**src/rtl/game_sequencer.sv**
```systemverilog
// rtl/game_sequencer.sv - frame-paced game-flow controller: serve/play/pause/goal/miss/over, score and lives
module game_sequencer #(
    parameter int WIN_SCORE    = 5,
    parameter int LIVES        = 3,
    parameter int SERVE_FRAMES = 60,
    parameter int EVENT_FRAMES = 90,
    parameter int FLASH_FRAMES = 8
) (
    input  logic       clk_100MHz,
    input  logic       rst_n,
    input  logic       refresh_tick,
    input  logic       btn_start,
    input  logic       goal_hit,
    input  logic       ball_miss,
    output logic       play_en,
    output logic       ball_serve,
    output logic [3:0] score,
    output logic [1:0] lives,
    output logic [2:0] state,
    output logic       flash,
    output logic       game_over
);
    localparam logic [2:0] S_IDLE  = 3'd0;
    localparam logic [2:0] S_SERVE = 3'd1;
    localparam logic [2:0] S_PLAY  = 3'd2;
    localparam logic [2:0] S_PAUSE = 3'd3;
    localparam logic [2:0] S_GOAL  = 3'd4;
    localparam logic [2:0] S_MISS  = 3'd5;
    localparam logic [2:0] S_OVER  = 3'd6;

    // Terminal counts are matched on the frame that would bring the count to the limit.
    localparam logic [7:0] SERVE_T = 8'(SERVE_FRAMES - 1);
    localparam logic [7:0] EVENT_T = 8'(EVENT_FRAMES - 1);
    localparam logic [7:0] FLASH_T = 8'(FLASH_FRAMES - 1);
    localparam logic [3:0] WIN_S   = 4'(WIN_SCORE);
    localparam logic [1:0] LIVES_R = 2'(LIVES);

    logic       tick_q, btn_q;
    logic       frame, start, changing;
    logic [2:0] state_nx;
    logic [7:0] cnt, cnt_nx, fcnt, fcnt_nx;
    logic [3:0] score_nx;
    logic [1:0] lives_nx;
    logic       flash_nx, play_en_nx, ball_serve_nx, game_over_nx;

    assign frame    = refresh_tick & ~tick_q;
    assign start    = btn_start & ~btn_q;
    assign changing = (state_nx != state);

    function automatic logic is_flash_state(input logic [2:0] s);
        return (s == S_GOAL) || (s == S_MISS) || (s == S_OVER);
    endfunction

    always_ff @(posedge clk_100MHz or negedge rst_n) begin
        if (!rst_n) begin
            tick_q     <= 1'b0;
            btn_q      <= 1'b1;
            state      <= S_IDLE;
            cnt        <= 8'd0;
            fcnt       <= 8'd0;
            score      <= 4'd0;
            lives      <= LIVES_R;
            flash      <= 1'b0;
            play_en    <= 1'b0;
            ball_serve <= 1'b0;
            game_over  <= 1'b0;
        end else begin
            tick_q     <= refresh_tick;
            btn_q      <= btn_start;
            state      <= state_nx;
            cnt        <= cnt_nx;
            fcnt       <= fcnt_nx;
            score      <= score_nx;
            lives      <= lives_nx;
            flash      <= flash_nx;
            play_en    <= play_en_nx;
            ball_serve <= ball_serve_nx;
            game_over  <= game_over_nx;
        end
    end

    always_comb begin
        state_nx = state;
        case (state)
            S_IDLE:  if (start) state_nx = S_SERVE;
            S_SERVE: if (frame && cnt == SERVE_T) state_nx = S_PLAY;
            S_PLAY: begin
                if (goal_hit)       state_nx = S_GOAL;
                else if (ball_miss) state_nx = S_MISS;
                else if (start)     state_nx = S_PAUSE;
            end
            S_PAUSE: if (start) state_nx = S_PLAY;
            S_GOAL:  if (frame && cnt == EVENT_T) state_nx = (score == WIN_S) ? S_OVER : S_SERVE;
            S_MISS:  if (frame && cnt == EVENT_T) state_nx = (lives == 2'd0) ? S_OVER : S_SERVE;
            S_OVER:  if (start) state_nx = S_IDLE;
            default: state_nx = S_IDLE;
        endcase
    end

    always_comb begin
        cnt_nx        = cnt;
        fcnt_nx       = fcnt;
        flash_nx      = flash;
        score_nx      = score;
        lives_nx      = lives;
        play_en_nx    = (state_nx == S_PLAY);
        ball_serve_nx = changing && (state_nx == S_SERVE);
        game_over_nx  = (state_nx == S_OVER);

        if (changing)
            cnt_nx = 8'd0;
        else if (frame && cnt != 8'hFF)
            cnt_nx = cnt + 8'd1;

        if (changing) begin
            fcnt_nx  = 8'd0;
            flash_nx = is_flash_state(state_nx);
        end else if (!is_flash_state(state)) begin
            flash_nx = 1'b0;
        end else if (frame) begin
            if (fcnt == FLASH_T) begin
                fcnt_nx  = 8'd0;
                flash_nx = ~flash;
            end else begin
                fcnt_nx = fcnt + 8'd1;
            end
        end

        if (changing && state_nx == S_GOAL && score != 4'hF)
            score_nx = score + 4'd1;
        if (changing && state_nx == S_MISS && lives != 2'd0)
            lives_nx = lives - 2'd1;
        if (state == S_OVER && state_nx == S_IDLE) begin
            score_nx = 4'd0;
            lives_nx = LIVES_R;
        end
    end
endmodule

```
**config.mk**
```make
export PLATFORM = ihp-sg13g2
export DESIGN_NAME = game_sequencer
export DESIGN_NICKNAME = d
export VERILOG_FILES = /design/src/rtl/game_sequencer.sv
export SDC_FILE = /design/constraint.sdc
export NUM_CORES = 1
export LEC_CHECK = 0
export ABC_AREA = 1
export BUFFER_PORTS_ARGS = -buffer_cell sg13g2_buf_2
export CAP_MARGIN = 10
export CORE_MARGIN = 25
export CORE_UTILIZATION = 59
export CTS_CLUSTER_DIAMETER = 80
export CTS_CLUSTER_SIZE = 8
export DETAILED_ROUTE_END_ITERATION = 8
export PLACE_DENSITY = 0.92
export SYNTH_ARGS = -nofsm -noshare
export SYNTH_HDL_FRONTEND = slang
export SYNTH_SLANG_ARGS = --single-unit
```
**constraint.sdc**
```tcl
create_clock -name clk_100MHz -period 1.7 [get_ports clk_100MHz]
set_input_delay 0.34 -clock clk_100MHz [delete_from_list [all_inputs] [get_ports clk_100MHz]]
set_output_delay 0.34 -clock clk_100MHz [all_outputs]
set_load 0.02 [all_outputs]
```
==> impl_metrics.csv, run 1 <==
group,metric,value,unit
status,outcome,"finished, final reports clean",
sta,clock_skew,0.00577,ns
synth,synth_warnings,1,
routing,drt_wl_total,5.80,mm
setup_path,cp_max_fo,5,
layout,multi_input_area,1530,sq um
setup_path,crit_start,"refresh_tick",
placement,place_inst,272,
setup_path,rrSetupSlack,0.11,ns
routing,ant_nets,0,
pwr,switching_share,30.5,%
flow_run,max-cap-violations,0,
routing,dr.pass1.iters,4,
placement,gp_congestion,0.485,
sta,relSlewSlack,91.0,%
sta,max_freq,622,MHz
clock_network,cts_max_level,3,
clock_network,cts_tree,"done",
sta,tns,0,ns
setup_path,reg2regPathDepth,15,
die,die_w,125,um
die,rows,19,
clock_network,tritoncts_num_sinks,31,
routing,drtIter0Drc,129,
global_route,antenna_found_initial,0,
die,core_area,5340,sq um
global_route,grt_pass1_wl,9.33,mm
sta,fin_crit,1.61,ns
pwr,clkPwrFrac,14.5,%
setup_path,rr_startpoint,"score[2]",
pwr,pwr-share-comb,33.3,%
layout,fin_cells,289,
die,io_pins,19,
global_route,grt-ovfl-total,0,
routing,drc_errors,0,
synth,synth-seq-cells,31,
worst_hold_path,holdCritPathClass,"in -> reg",
synth,ys_seq_area_share,45.4,%
sta,final_hold_viol_count,0,
pwr,powerDensity,661,nW/um^2
placement,dpl.hpwl,4.37,mm
global_route,grt_max_degree,9,
pwr,leakage,123,nW
sta,finalSetupViolCount,0,
clock_network,path_clk_slew,0.04,ns
sta,fin_crit_sh,94.5,%
placement,numPortBuffers,18,
routing,metal3_length,2.55,mm
setup_path,worst_setup_path_start_kind,"input pin",
layout,final_common_cell,"nand2_1",
sta,finalMaxSlewViolations,0,
global_route,grt_pass1_vias,1644,
synth,synth.avg_cell_area,13.7,sq um
routing,vias_per_cell,5.96,
clock_network,insertion_delay,0.22,ns
routing,wl_metal2,3.03,mm
die,num_tap_cells,0,
sta,worst_pin_slew,0.226,ns
layout,final_cell_mix,"nand2_1 (40), nor2_1 (36), inv_1 (34)",
synth,syn-cell-area,3350,sq um
die,design.die.area,15700,sq um
global_route,grtUsageTotal,5.25,%
global_route,grt_util_metal3,8.28,%
synth,yosysUniqueCellTypes,27,
pwr,vdd_drop_max,10.5,mV
setup_path,critPathKind,"in -> reg",
clock_network,cts_buffer_depth,2,
sta,fanout_violations,0,
setup_path,end_kind,"flop",
global_route,use_metal4,0,%
setup_path,critPathRequiredTime,1.80,ns
layout,layout-drive-gt1-share,20.8,%
synth,synth_flop_cell,"dfrbpq_1",
die,start_util,62.6,%
layout,nets,296,
setup_path,reg2reg_to,"score[2]",
layout,utilization,70.0,%
pwr,p_int,0.00172,W
setup_path,cp-endpoint,"score[2]",
routing,num_vias,1723,
pwr,p_sw,0.000755,W
layout,area_growth,11.8,%
layout,num-fill-cells,252,
routing,wl_metal4,223,um
global_route,busiest_layer,"Metal2",
setup_path,crit_arrival,1.70,ns
synth,syn_inst,245,
clock_network,cts_hold_buf,0,
clock_network,cts_made_buffers,9,
global_route,globalRoutemetal2Util,13.3,%
routing,wl_per_cell,20.1,um
die,die_h,125,um
synth,synth_nets,251,
pwr,seqPwrFrac,52.2,%
clock_network,cts-root-buf,"buf_4",
layout,regArea,1520,sq um
worst_hold_path,hp-start,"refresh_tick",
layout,antenna_cells,0,
## what timing repair did
item / CTS / global route
setup buffers: 0 / 7
resized for setup: 0 / 3
setup endpoints to repair: 0 / 15
## flip-flops by register name, summed over array words and instances (netlist names)
register,count
flash,1
score,4
btn_q,1
fcnt,8
state,3
lives,2
tick_q,1
play_en,1
game_over,1
cnt,8
ball_serve,1
## through the flow
step,area [sq um],power (W),hold slack [ns],setup WS [ns]
floorplan,3350,0.00187,0.272,0.218
global placement,3540,0.00203,0.289,0.00394
detailed placement,3540,0.00206,0.289,-0.0595
CTS,3680,0.00242,0.219,0.0662
global route,3740,0.00262,0.203,-0.0252
finish,3740,0.00247,0.226,0.0934
## area by class of cell
class	count	share of cell area, %
clock buffers	9	3.49
clock inverters	1	0.145
inverters	38	5.97
multi-input cells	172	41.0
flip-flops and latches	31	40.7
repair buffers	38	8.68
## power groups by stage
stage	logic, W	registers [W]	clock network (W)
final	0.000824	0.00129	0.000359
after global routing	0.000912	0.00131	0.000399
after CTS	0.000766	0.00129	0.000368
after detailed placement	0.000763	0.00130	0
after global placement	0.000740	0.00129	0
after floorplan	0.000563	0.00131	0
## synth_stat cells, drive strengths merged, types with 2 or more instances
cell type | n | area, sq um
nand2 | 50 | 399
nor2 | 39 | 294
inv | 38 | 223
dfrbpq | 31 | 1520
nor3 | 22 | 243
nand3 | 20 | 181
a21oi | 12 | 109
nor2b | 10 | 102
buf | 4 | 70.8
o21ai | 4 | 36.3
and2 | 3 | 27.2
nand2b | 3 | 27.2
nor4 | 2 | 21.8
xnor2 | 2 | 29.0
## metal layers
metal	part of all wire, %	vias up
Metal2	52	787
Metal4	3.8	0
Metal5	0	-
Metal1	-	891
Metal3	44	45
## worst min-delay path by stage
stage / slack [ns] / endpoint / cells after the start
finish: 0.23 / tick_q / 1
global route: 0.20 / tick_q / 1
CTS: 0.22 / tick_q / 1
detailed placement: 0.29 / fcnt[0] / 2
global placement: 0.29 / fcnt[2] / 2
floorplan: 0.27 / fcnt[2] / 2
## cells by family (layout without fill, tap and decap cells)
| kind of cell | count (synthesis) | in the layout | share of synthesized area [%] |
|---|---|---|---|
| flops | 31 | 31 | 45.4 |
| xor+xnor | 3 | 3 | 1.30 |
| compound gates | 18 | 18 | 5.10 |
| buf+inv | 42 | 86 | 8.79 |
| simple gates | 151 | 151 | 39.4 |
## critical path, stage by stage
cell and delay [ns]:
buf_2 0.07, inv_4 0.03, nor3_2 0.16, nand3_1 0.16, nand2_1 0.06, nand2_1 0.08
inv_1 0.05, nand2_2 0.06, nor2b_2 0.07, buf_1 0.11, nand3_1 0.13, buf_1 0.11
nor3_2 0.12, nand2_1 0.09, nand2_1 0.04
(Power assumes the default switching activity.)
==> run 2, diff against run 1 <==
--- a/config.mk
+++ b/config.mk
@@ -14,6 +14,7 @@
 export CTS_CLUSTER_SIZE = 8
 export DETAILED_ROUTE_END_ITERATION = 8
 export PLACE_DENSITY = 0.92
+export RECOVER_POWER = 25
 export SYNTH_ARGS = -nofsm -noshare
 export SYNTH_HDL_FRONTEND = slang
 export SYNTH_SLANG_ARGS = --single-unit
==> run 2 against run 1 <==
Against the previous run:
- maximum frequency up 0.14%
- via count up 0.29%
- count of clock-buffer cells in the layout stayed put
- worst setup slack better by 0.0022 ns
- first-iteration DRC count unchanged
- global-route usage unchanged
- sequential power barely moved
- design area down 0.15%
- highest routed layer unchanged
- clock skew hardly changed
- utilization is 0.10 points lower
- routed wire length down 0.24%
- power is essentially flat
==> impl_metrics.csv, run 2 (same netlist as run 1, synthesis figures left out) <==
group,metric,value,unit
status,outcome,"finished, final reports clean",
placement,dpl.hpwl,4.37,mm
die,die_h,125,um
setup_path,cpMaxStageDelayCell,"nor3_2",
die,rows,19,
setup_path,cpPeakStageDelay,0.16,ns
routing,drc_errors,0,
layout,layout-drive-gt1-share,19.7,%
placement,numPortBuffers,18,
global_route,busiest_layer,"Metal2",
flow_run,max-cap-violations,0,
global_route,grt_max_degree,9,
routing,wl_metal2,3.00,mm
setup_path,cp_max_fo,5,
routing,metal3_length,2.56,mm
setup_path,path_cells,"buf_2, inv_4, nor3_2, nand3_1, nand2_1, nand2_1, inv_1, nand2_2, nor2b_2, buf_1, nand3_1, buf_1, nor3_2, nand2_1, nand2_1",
sta,worst_pin_slew,0.223,ns
pwr,total_power,0.00247,W
layout,final_cell_mix,"nand2_1 (40), nor2_1 (36), inv_1 (34)",
placement,gp_congestion,0.485,
sta,fanout_violations,0,
sta,clock_skew,0.00598,ns
sta,finalSetupViolCount,0,
layout,nets,296,
sta,fin_crit_sh,94.4,%
clock_network,cts_made_buffers,9,
sta,max_freq,623,MHz
clock_network,tritoncts_num_sinks,31,
routing,dr.pass1.iters,4,
worst_hold_path,holdCritPathClass,"in -> reg",
global_route,globalRoutemetal2Util,13.3,%
global_route,grt_util_metal3,8.28,%
clock_network,cts_max_level,3,
routing,drt_wl_total,5.79,mm
layout,final_common_cell,"nand2_1",
placement,pre_cts_ws,-0.0595,ns
setup_path,critPathKind,"in -> reg",
pwr,powerDensity,662,nW/um^2
layout,antenna_cells,0,
setup_path,crit_arrival,1.70,ns
setup_path,end_kind,"flop",
die,num_tap_cells,0,
routing,drtIter0Drc,129,
sta,finalMaxSlewViolations,0,
setup_path,crit_path_frequent_cell,"nand2_1",
pwr,vdd_drop_max,10.5,mV
global_route,grt-ovfl-total,0,
die,design.die.area,15700,sq um
layout,utilization,69.9,%
pwr,leakage,123,nW
die,core_area,5340,sq um
clock_network,path_clk_slew,0.04,ns
die,die_w,125,um
die,io_pins,19,
sta,fin_crit,1.60,ns
clock_network,cts_hold_buf,0,
sta,relSlewSlack,91.1,%
global_route,grt_pass1_wl,9.33,mm
clock_network,cts-root-buf,"buf_4",
global_route,antenna_found_initial,0,
routing,wl_metal4,228,um
clock_network,cts_buffer_depth,2,
setup_path,critPathRequiredTime,1.80,ns
sta,worst_slack,0.0956,ns
routing,wl_per_cell,20.0,um
global_route,use_metal4,0,%
layout,area_growth,11.7,%
routing,ant_nets,0,
global_route,grt_pass1_vias,1644,
sta,final_hold_viol_count,0,
routing,num_vias,1728,
clock_network,insertion_delay,0.22,ns
setup_path,worst_setup_path_start_kind,"input pin",
sta,hold_ws,0.225,ns
die,start_util,62.6,%
setup_path,cp_top_family,"simple AND/OR/NAND/NOR gates",
setup_path,crit_buf_inv,5,
routing,vias_per_cell,5.98,
global_route,grtUsageTotal,5.25,%
clock_network,cts_tree,"done",
layout,reg.largest.list,"cnt (8), fcnt (8), score (4)",
run 2: cell count changes in the layout (fill, tap and decap cells not counted):
cell	change
buf_1	+3
buf_2	-3
run 2: final timing paths:
| check | startpoint | endpoint | slack (ns) | cells after the start |
|---|---|---|---|---|
| worst min register to register | fcnt[0] | fcnt[0] | 0.30 | 2 |
| worst max register to register | score[2] | score[2] | 0.11 | 15 |
| worst min-delay path | refresh_tick | tick_q | 0.23 | 1 |
| min in group asynchronous | rst_n | fcnt[4] | 0.42 | 1 |
| max in group asynchronous | rst_n | game_over | 0.84 | 3 |
| worst max-delay path | refresh_tick | score[2] | 0.1 | 15 |
run 2: metrics by stage:
step / cells / area (sq um) / setup TNS (ns)
floorplan: 245 / 3350 / 0
global placement: 272 / 3540 / 0
detailed placement: 272 / 3540 / -0.312
CTS: 282 / 3680 / 0
global route: 289 / 3740 / -0.0510
finish: 289 / 3740 / 0
run 2: routing by layer:
layer / up-vias / share of wire (%)
Metal2: 788 / 52
Metal5: - / 0
Metal3: 48 / 44
Metal4: 0 / 3.9
Metal1: 892 / -
run 2: layout make-up:
class                           count  area [sq um]
Multi-Input combinational cell    172          1530
Inverter                           38           223
Timing Repair Buffer               38           319
Fill cell                         255          1610
Sequential cell                    31          1520
Clock inverter                      1          5.44
Clock buffer                        9           131
run 2: where the power goes:
part,total (W),switching [W],internal (W)
clock network,0.000358,0.000163,0.000195
registers,0.00129,0.0000920,0.00120
logic,0.000824,0.000499,0.000325
total,0.00247,0.000754,0.00172
run 2: timing repair:
| item | in CTS | in global routing |
|---|---|---|
| setup buffers | 0 | 7 |
| endpoints found under the setup margin | 0 | 15 |
| resized for setup | 0 | 3 |
| endpoints found under the hold margin | 0 | 0 |
==> run 3, diff against run 2 <==
--- a/config.mk
+++ b/config.mk
@@ -9,11 +9,11 @@
 export BUFFER_PORTS_ARGS = -buffer_cell sg13g2_buf_2
 export CAP_MARGIN = 10
 export CORE_MARGIN = 25
-export CORE_UTILIZATION = 59
-export CTS_CLUSTER_DIAMETER = 80
+export CORE_UTILIZATION = 45
+export CTS_CLUSTER_DIAMETER = 150
 export CTS_CLUSTER_SIZE = 8
 export DETAILED_ROUTE_END_ITERATION = 8
-export PLACE_DENSITY = 0.92
+export PLACE_DENSITY = 0.75
 export RECOVER_POWER = 25
 export SYNTH_ARGS = -nofsm -noshare
 export SYNTH_HDL_FRONTEND = slang
==> run 3 against run 2 <==
Against the previous run:
- routed wire length down 3.4%
- sequential power about the same
- flip-flop and latch count unchanged
- critical path depth up 1
- combinational power about the same
- largest cell class unchanged
- largest power group unchanged
==> impl_metrics.csv, run 3 (same netlist as run 1, synthesis figures left out) <==
group,metric,value,unit
sta,worst_pin_slew,0.233,ns
sta,final_hold_viol_count,0,
sta,finalSetupViolCount,0,
sta,fanout_violations,0,
global_route,grt_pass1_wl,9.19,mm
setup_path,crit_start,"cnt[3]",
clock_network,insertion_delay,0.22,ns
layout,nets,298,
die,design.die.area,18600,sq um
pwr,vdd_drop_max,8.75,mV
die,num_tap_cells,0,
routing,wl_per_cell,19.2,um
placement,gp_congestion,0.453,
sta,finalMaxSlewViolations,0,
clock_network,path_clk_slew,0.04,ns
worst_hold_path,holdCritPathClass,"in -> reg",
setup_path,critPathRequiredTime,1.80,ns
global_route,grt_max_degree,9,
layout,design_area,3750,sq um
setup_path,critPathKind,"reg -> reg",
routing,drtIter0Drc,113,
placement,place_inst,279,
status,outcome,"finished, final reports clean",
placement,dpl.hpwl,4.41,mm
die,start_util,47.1,%
global_route,grtUsageTotal,4.54,%
routing,drt_wl_total,5.59,mm
setup_path,rrSetupSlack,0.17,ns
sta,relSlewSlack,90.7,%
setup_path,rr_startpoint,"cnt[3]",
die,die_w,136,um
placement,place_area,3590,sq um
layout,final_cell_mix,"nand2_1 (40), nor2_1 (36), inv_1 (34)",
pwr,leakage,224,nW
setup_path,cp_top_family,"simple AND/OR/NAND/NOR gates",
clock_network,cts_max_level,3,
layout,layout-drive-gt1-share,19.6,%
routing,drc_errors,0,
die,io_pins,19,
layout,reg.largest.list,"cnt (8), fcnt (8), score (4)",
clock_network,cts-root-buf,"buf_4",
setup_path,crit_cells,16,
sta,fin_crit,1.53,ns
routing,vias_per_cell,5.59,
flow_run,max-cap-violations,0,
setup_path,crit_arrival,1.64,ns
clock_network,tritoncts_num_sinks,31,
routing,dr.pass1.iters,5,
sta,max_freq,652,MHz
routing,ant_nets,0,
setup_path,path_cells,"inv_1, nor2_1, nand2_1, nor2_2, nand3_1, nand2_1, nand2_2, nand2_1, nand3_1, nand2_1, nand2_2, nor2_2, nand2_2, nand2b_1, nand2_1, nor2_1",
setup_path,worst_setup_path_start_kind,"flop",
placement,numPortBuffers,18,
clock_network,cts_buffer_depth,2,
layout,fin_cells,291,
setup_path,crit_path_frequent_cell,"nand2_1",
layout,area_growth,12.1,%
layout,final_common_cell,"nand2_1",
global_route,antenna_found_initial,0,
setup_path,reg2reg_to,"fcnt[1]",
setup_path,reg2regPathDepth,16,
pwr,powerDensity,658,nW/um^2
layout,num-fill-cells,418,
setup_path,end_kind,"flop",
layout,antenna_cells,0,
sta,clock_skew,0.00592,ns
clock_network,cts_made_buffers,9,
worst_hold_path,hp-start,"btn_start",
worst_hold_path,min_to,"btn_q",
global_route,grt_pass1_vias,1675,
clock_network,cts_tree,"done",
setup_path,cp_max_fo,6,
setup_path,cpMaxStageDelayCell,"dfrbpq_1",
routing,num_vias,1628,
global_route,grt-ovfl-total,0,
setup_path,cpPeakStageDelay,0.21,ns
setup_path,crit_buf_inv,1,
sta,fin_crit_sh,90.3,%
die,die_h,136,um
worst_hold_path,holdPathStages,2,
die,rows,22,
sta,tns,0,ns
die,core_area,7110,sq um
-- run 3: area by class of cell --
type	instances	area, sq um	area share (%)
clock buffers	9	131	3.48
inverters	38	223	5.95
flip-flops and latches	31	1520	40.6
repair buffers	40	328	8.76
multi-input cells	172	1540	41.1
clock inverters	1	5.44	0.145
-- run 3: repair_timing --
action                     CTS  global route
setup buffers                0             2
gates resized for setup      0             3
hold buffers                 0             0
setup endpoints to repair    0             8
-- run 3: where the power goes --
| group | internal, W | total, W | switching, W |
|---|---|---|---|
| sequential | 0.00120 | 0.00129 | 0.0000897 |
| combinational | 0.000329 | 0.000822 | 0.000493 |
| clock | 0.000195 | 0.000360 | 0.000166 |
-- run 3: worst reg2reg max path: cells and delay by family, from the launching register on --
kind / cells / stage delay, ns
buffers and inverters: 1 / 0.05
flip-flops: 1 / 0.21
AND/OR/NAND/NOR: 15 / 1.16
-- run 3: per-stage QoR --
stage | hold slack, ns | util (%) | power, W | setup slack, ns
CTS | 0.221 | 52.5 | 0.00246 | 0.114
global placement | 0.290 | 50.6 | 0.00208 | 0.0164
floorplan | 0.272 | - | 0.00187 | 0.218
finish | 0.242 | 52.8 | 0.00247 | 0.165
detailed placement | 0.291 | 50.6 | 0.00210 | -0.0495
global route | 0.225 | 52.8 | 0.00262 | -0.00144
-- run 3: how the worst max path moves through the flow --
stage / endpoint
final: fcnt[1]
after global routing: fcnt[1]
after CTS: score[0]
after detailed placement: score[0]
after global placement: flash
after floorplan: flash
-- run 3: per-layer routing --
layer,routed length (um),GRT usage (%)
Metal3,2590,7.55
Metal4,89,0
Metal2,2910,11.0
Metal5,0,0
